===== config.mk =====
export PLATFORM = ihp-sg13g2
export DESIGN_NAME = core_mem_arbiter
export DESIGN_NICKNAME = d
export VERILOG_FILES = /design/src/rtl/core_mem_arbiter.sv
export SDC_FILE = /design/constraint.sdc
export NUM_CORES = 1
export LEC_CHECK = 0
export BUFFER_PORTS_ARGS = -buffer_cell sg13g2_buf_2
export CORE_MARGIN = 25
export CORE_UTILIZATION = 49
export DETAILED_ROUTE_END_ITERATION = 10
export PLACE_DENSITY = 0.85
export RECOVER_POWER = 100
export SLEW_MARGIN = 0
export SYNTH_ARGS = -nofsm -noshare
export SYNTH_HDL_FRONTEND = slang
export SYNTH_SLANG_ARGS = --single-unit

===== constraint.sdc =====
create_clock -name clk -period 1.1 [get_ports clk]
set_input_delay 0.055 -clock clk [delete_from_list [all_inputs] [get_ports clk]]
set_output_delay 0.055 -clock clk [all_outputs]
set_load 0.05 [all_outputs]

===== src/rtl/core_mem_arbiter.sv =====
// rtl/core_mem_arbiter.sv - two-port (fetch/vector) to one memory bus arbiter; optional stats via CORE_MEM_ARB_STATS_EN
module core_mem_arbiter #(
    parameter int ADDR_W     = 21,
    parameter int DATA_W     = 64,
    parameter int V_PRIORITY = 1
) (
    input  logic              clk,
    input  logic              rst_n,
    input  logic              f_req_valid,
    output logic              f_req_ready,
    input  logic              f_req_write,
    input  logic [ADDR_W-1:0] f_req_addr,
    input  logic [DATA_W-1:0] f_req_wdata,
    output logic              f_resp_valid,
    output logic [DATA_W-1:0] f_resp_rdata,
    input  logic              v_req_valid,
    output logic              v_req_ready,
    input  logic              v_req_write,
    input  logic [ADDR_W-1:0] v_req_addr,
    input  logic [DATA_W-1:0] v_req_wdata,
    output logic              v_resp_valid,
    output logic [DATA_W-1:0] v_resp_rdata,
    output logic              m_req_valid,
    input  logic              m_req_ready,
    output logic              m_req_write,
    output logic [ADDR_W-1:0] m_req_addr,
    output logic [DATA_W-1:0] m_req_wdata,
    input  logic              m_resp_valid,
    input  logic [DATA_W-1:0] m_resp_rdata
`ifdef CORE_MEM_ARB_STATS_EN
    ,
    output logic [31:0]       f_grant_cnt,
    output logic [31:0]       v_grant_cnt,
    output logic [31:0]       conflict_cnt
`endif
);

    typedef enum logic [1:0] {S_IDLE, S_ISSUE, S_WAIT} state_t;

    state_t              state, state_nxt;
    logic                grant_f, grant_v;
    logic                prio_v;     // 1: V wins the next conflict
    logic                owner_v;    // 1: transaction in flight belongs to V
    logic                lat_write;
    logic [ADDR_W-1:0]   lat_addr;
    logic [DATA_W-1:0]   lat_wdata;

    // Next-state and grant decision; grants only exist in IDLE
    always_comb begin
        state_nxt = state;
        grant_f   = 1'b0;
        grant_v   = 1'b0;
        case (state)
            S_IDLE: begin
                if (f_req_valid && v_req_valid) begin
                    grant_v = prio_v;
                    grant_f = !prio_v;
                end else begin
                    grant_f = f_req_valid;
                    grant_v = v_req_valid;
                end
                if (grant_f || grant_v) state_nxt = S_ISSUE;
            end
            S_ISSUE: if (m_req_ready)  state_nxt = S_WAIT;
            S_WAIT:  if (m_resp_valid) state_nxt = S_IDLE;
            default: state_nxt = S_IDLE;
        endcase
    end

    // Ready is gated by reset so nothing is acknowledged while held in reset
    assign f_req_ready = grant_f && rst_n;
    assign v_req_ready = grant_v && rst_n;
    assign m_req_valid = (state == S_ISSUE);
    assign m_req_write = lat_write;
    assign m_req_addr  = lat_addr;
    assign m_req_wdata = lat_wdata;

    // State register
    always_ff @(posedge clk or negedge rst_n) begin
        if (!rst_n) state <= S_IDLE;
        else        state <= state_nxt;
    end

    // Latch the winning request, its owner and the round-robin pointer on grant
    always_ff @(posedge clk or negedge rst_n) begin
        if (!rst_n) begin
            prio_v    <= (V_PRIORITY != 0);
            owner_v   <= 1'b0;
            lat_write <= 1'b0;
            lat_addr  <= '0;
            lat_wdata <= '0;
        end else if (grant_f) begin
            prio_v    <= 1'b1;
            owner_v   <= 1'b0;
            lat_write <= f_req_write;
            lat_addr  <= f_req_addr;
            lat_wdata <= f_req_wdata;
        end else if (grant_v) begin
            prio_v    <= 1'b0;
            owner_v   <= 1'b1;
            lat_write <= v_req_write;
            lat_addr  <= v_req_addr;
            lat_wdata <= v_req_wdata;
        end
    end

    // Route the downstream response to the owner as a registered one-cycle pulse
    always_ff @(posedge clk or negedge rst_n) begin
        if (!rst_n) begin
            f_resp_valid <= 1'b0;
            v_resp_valid <= 1'b0;
            f_resp_rdata <= '0;
            v_resp_rdata <= '0;
        end else begin
            f_resp_valid <= 1'b0;
            v_resp_valid <= 1'b0;
            if (state == S_WAIT && m_resp_valid) begin
                if (owner_v) begin
                    v_resp_valid <= 1'b1;
                    v_resp_rdata <= m_resp_rdata;
                end else begin
                    f_resp_valid <= 1'b1;
                    f_resp_rdata <= m_resp_rdata;
                end
            end
        end
    end

`ifdef CORE_MEM_ARB_STATS_EN
    // Free-running grant and conflict counters, wrapping at 2^32
    always_ff @(posedge clk or negedge rst_n) begin
        if (!rst_n) begin
            f_grant_cnt  <= '0;
            v_grant_cnt  <= '0;
            conflict_cnt <= '0;
        end else begin
            if (grant_f) f_grant_cnt <= f_grant_cnt + 32'd1;
            if (grant_v) v_grant_cnt <= v_grant_cnt + 32'd1;
            if (state == S_IDLE && f_req_valid && v_req_valid)
                conflict_cnt <= conflict_cnt + 32'd1;
        end
    end
`endif

endmodule


### Word-level counts from Yosys, hierarchy flattened

Cells that the tools add are included.

| cells by class | value |
|---|---|
| eq/ne operators | 5 |
| muxes and demuxes | 24 |
| bitwise logic cells | 1 |
| reduce and logical (&&, ||, !) cells | 11 |

Operator list:

| kind | count |
|---|---|
| two-way mux 64 bit | 2 |
| two-way mux 21 bit | 2 |
| two-way mux 1 bit | 16 |
| two-way mux 2 bit | 3 |
| one-hot mux 2 bit (3 select lines) | 1 |
| logical AND 1 bit | 4 |
| != test 2 bit, second input constant | 2 |
| AND reduction 2 bit | 2 |
| AND reduction 3 bit | 1 |
| == test 2 x 1 -> 1 bit, second input constant | 1 |
| == test 2 bit, second input constant | 1 |
| zero test 2 bit | 1 |
| != test 2 x 1 -> 1 bit, second input constant | 1 |
| nonzero test 2 bit | 1 |
| zero test 1 bit | 1 |
| logical OR 1 bit | 1 |
| inverter 1 bit | 1 |

| word-level totals | value |
|---|---|
| register bits | 220 |
| input bits | 242 |
| output and inout bits | 219 |
| word-level logic and storage cells | 51 |

### Longest topological paths before layout

| logic depth | value |
|---|---|
| depth after elaboration | 6 |
| gate-level depth with buffers | 8 |
| mapped depth without buffers | 4 |

### Least setup slack after synthesis

No wires, ideal clock.

| timing path | value |
|---|---|
| path kind | flip-flop to output port |
| start point | register state[0] |
| end point | output port v_req_ready |
| arrival time | 0.892 ns |
| required time | 1.045 ns |
| path slack | 0.153 ns |
| cell stages (with the launch flop) | 7 |
| buffers on the path | 3 |
| path through | dfrbpq_1 -> nor2_2 -> buf_8 -> and3_1 -> buf_2 -> buf_4 -> and2_1 |

| between the ends | value |
|---|---|
| longest elaborated chain between the ends | 3 |

Ends and longest elaborated chain:

| item | line | RTL |
|---|---|---|
| start: declaration | 40 | `state_t state, state_nxt;` |
| start signal: assignment | 81 | `else state <= state_nxt;` |
| zero test 2 bit | 53 | `case (state)` |
| two-way mux 1 bit | 53 |  |
| logical AND 1 bit | 72 | `assign v_req_ready = grant_v && rst_n;` |
| end: declaration | 17 | `output logic v_req_ready,` |

Every way passes these cells.

### Final worst setup path

| timing path | value |
|---|---|
| start point | register state[1] |
| end point | register lat_wdata[51] (netlist: m_req_wdata[51]) |

| between the ends | value |
|---|---|
| longest elaborated chain between the ends | 3 |
| elaborated cells on any way between the ends | 5 |
| classes of those cells | 3 x mux; 2 x reduce/logical |

Ends and longest elaborated chain:

| item | line | RTL |
|---|---|---|
| zero test 2 bit * | 53 |  |
| two-way mux 1 bit | 53 |  |
| two-way mux 64 bit / nonzero test 2 bit (equally long branches) | -- |  |
| end signal: assignment | 97 | `lat_wdata <= f_req_wdata;` |
| end signal: assignment | 103 | `lat_wdata <= v_req_wdata;` |
| end: declaration | 46 | `logic [DATA_W-1:0] lat_wdata;` |

Every way passes the cells marked *; elsewhere a longest branch is shown, timed or not.
A chain may end at the register's enable or synchronous reset.

==> flow_summary.yaml <==
hold_path:
  hold_end: "m_req_wdata[32]$_DFFE_PN0P_"
  min_path_cells: 3
  hold_path_startpoint: "f_req_wdata[32]"
  hold_path.class: "in -> reg"
power_and_ir_drop:
  p_comb_share_pct: 42.6
  max-vdd-ir-drop_mv: 20.54
  power_w: 0.04244
  p_int_w: 0.02589
  p_seq_share_pct: 42.1
  p_per_area_nw_per_um2: 1523
  p_clk_share_pct: 15.3
  p_leak_nw: 754.1
  swShare_pct: 38.99
  p_sw_w: 0.01655
synth:
  syn_area_um2: 17220
  avgSynthCellArea_um2: 22.10
  syn_nets: 1021
  yosysSeqAreaShare_pct: 62.60
  postSynthCellCount: 779
  yosysWarnings: 1
  synth-seq-cells: 220
  ys_types: 20
worst_setup_path:
  end_kind: "register"
  worstPathCellList: "nor2_2, nor2b_2, buf_8, buf_16, buf_1, buf_8, o21ai_1, o21ai_1"
  crit_type: "reg -> reg"
  rrSetupSlack_ns: -0.11
  rr_worst_depth: 8
  max_stage_delay_ns: 0.19
  r2r-end: "m_req_wdata[51]$_DFFE_PN0P_"
  cp_slowest_cell: "dfrbpq_2"
  cp-start-kind: "register"
  cp_num_buf_inv: 4
  path_delay_family: "buffers and inverters"
  reg2reg_from: "state[1]$_DFFE_PN0P_"
  path_max_fanout: 7
  cp.arrival_ns: 1.37
  cp.required_ns: 1.26
detailed_routing:
  drt-total-wl_um: 76260
  drt-initial-drc-count: 1626
  wl_metal3_um: 32400
  drt-pass1-iter-count: 5
  wl_metal2_um: 34470
  route.vias.total: 11200
  avgRoutedWirePerCell_um: 47.13
  drc: 0
  metal4_length_um: 9054
  viasPerCell: 6.923
  final_antenna_net_count: 0
floorplanning:
  core-area_um2: 34580
  die_h_um: 237.4
  ioPinCount: 461
  fp.dieArea_um2: 56380
  rows: 49
  fp.dieW_um: 237.4
  taps: 0
  start_util_pct: 49.78
finish:
  mostFrequentLayoutCells: "316 x buf_1, 271 x buf_2, 219 x dfrbpq_1, 214 x dlygate4sd3_1, 153 x o21ai_1"
  layout-drive-gt1-share_pct: 24.41
  final_common_cell: "buf_1"
  fill_cells: 1159
  n_antenna_cell: 0
  fin_nets: 1861
  instances_no_fill: 1618
  area_delta_synth_final_pct: 61.84
grt:
  antenna_found_initial: 0
  use_metal2_pct: 38.74
  gr-total-overflow: 0
  grt_pass1_wl_um: 98290
  grtUsagemetal4_pct: 2.916
  use_metal3_pct: 24.29
  grt_pass1_vias: 10710
  grt_max_degree: 9
  busiest_layer: "Metal2"
  grt_use_total_pct: 16.07
run:
  drv_cap: 0
timing:
  setup_violations: 46
  relSlewSlack_pct: 87.88
  fmax_ghz: 0.8286
  hold_violations: 0
  worst_slew_pin_slew_ns: 0.3038
  drv_fanout: 0
  setup_ws_ns: -0.1069
  skew_ns: 0.008425
  period_share_pct: 109.7
  rsz0062_at_grt: "yes"
  finalCriticalPeriod_ns: 1.207
  slew_violations: 0
placed_design:
  gp_congestion: 0.6527
  io_buffer_count: 460
  post-dp-hpwl_um: 42720
  placed_cells: 1335
clocking:
  cts_buffer_depth: 3
  cts.sinks: 220
  cts_inserted_buffers: 33
  clk_latency_ns: 0.30
  path_clk_slew_ns: 0.03
  clockRootBuffer: "buf_8"
  htree_num_levels: 2
  cts_tree: "done"
outcome:
  violations: "setup timing"
  status: "finished, violations left"
[how the worst max path moves through the flow]
stage,end,slack (ns),from,cells after the start
6_report,m_req_wdata[51]$_DFFE_PN0P_,-0.11,state[1]$_DFFE_PN0P_,8
5_1_grt,m_req_wdata[51]$_DFFE_PN0P_,-0.16,state[1]$_DFFE_PN0P_,8
4_1_cts,f_req_ready,-0.02,prio_v$_DFFE_PN1P_,6
3_5_place_dp,f_resp_rdata[8]$_DFFE_PN0P_,-0.02,state[1]$_DFFE_PN0P_,5
3_3_place_gp,m_req_wdata[24]$_DFFE_PN0P_,0.03,state[1]$_DFFE_PN0P_,6
2_1_floorplan,v_req_ready,0.15,state[0]$_DFFE_PN0P_,6
[metal layers]
layer / share of wire, % / up-vias
Metal4: 12 / 42
Metal1: - / 4601
Metal5: 0.45 / -
Metal3: 42 / 1061
Metal2: 45 / 5498
[Yosys cell counts]
library cell	count	area share (%)
dfrbpq_1	220	63
buf_16	1	0.26
inv_1	1	0.032
nor2_2	1	0.063
nor2b_1	1	0.053
nor3_2	2	0.19
nor2b_2	1	0.074
nor2_1	1	0.042
and3_1	2	0.15
buf_1	14	0.59
a21oi_1	106	5.6
and2_1	2	0.11
buf_8	18	2.5
nand2b_1	4	0.21
buf_2	18	0.95
o21ai_1	153	8.1
buf_4	13	1.1
a21o_1	2	0.15
mux2_1	128	13
nand2_1	91	3.8
[worst reg2reg max path, stage by stage, from the launching register on]
cell and delay [ns]:
dfrbpq_2 0.19, nor2_2 0.12, nor2b_2 0.17, buf_8 0.13
buf_16 0.09, buf_1 0.09, buf_8 0.08, o21ai_1 0.07
o21ai_1 0.12
[cell type report]
class,count,area [µm²],share of cell area (%)
Sequential cell,220,10780,38.69
Timing Repair Buffer,869,10100,36.23
Clock inverter,1,10.89,0.03907
Inverter,1,5.443,0.01954
Clock buffer,33,1388,4.981
Multi-Input combinational cell,494,5585,20.04
[repair_timing]
| action | 4_1_cts | 5_1_grt |
|---|---|---|
| gates resized for setup | 12 | 102 |
| hold endpoints to repair | 216 | 0 |
| setup endpoints to repair | 17 | 93 |
| pin swaps | 2 | 41 |
| setup buffers | 3 | 34 |
| hold buffers | 214 | 0 |
[power by group through the flow]
stage          Combinational (W)  Sequential, W  Clock (W)
4_1_cts                   0.0165         0.0175    0.00636
6_report                  0.0181         0.0179    0.00649
5_1_grt                   0.0187         0.0180    0.00672
3_5_place_dp              0.0157         0.0175          0
3_3_place_gp              0.0154         0.0173          0
2_1_floorplan            0.00433         0.0232          0
[kinds of logic after synthesis]
kind of cell           share of synthesized area (%)
flip-flops                                     62.60
AND/OR/NAND/NOR                                4.721
AO/OA/AOI/OAI                                  13.79
buffers and inverters                          5.396
multiplexers                                   13.49
[registers in the layout (all words and copies together) (netlist names)]
register and flops:
m_req_write 1, f_resp_rdata 64, m_req_wdata 64, v_resp_rdata 64, m_req_addr 21, owner_v 1
prio_v 1, v_resp_valid 1, f_resp_valid 1, state 2
[through the flow]
| stage | TNS, ns | setup WS [ns] | hold WS [ns] | instance area, µm² | util, % |
|---|---|---|---|---|---|
| detailed placement | -0.1431 | -0.01648 | 0.2127 | 22320 | 64.55 |
| finish | -1.588 | -0.1069 | 0.02904 | 27860 | 80.57 |
| global route | -5.775 | -0.1639 | 0.001770 | 27860 | 80.57 |
| global placement | 0 | 0.02543 | 0.2213 | 22320 | 64.53 |
| CTS | -0.03678 | -0.02300 | 0.0003567 | 27290 | 78.91 |
| floorplan | 0 | 0.1530 | 0.1359 | 17220 | - |
Power figures use the tool's default switching activity.
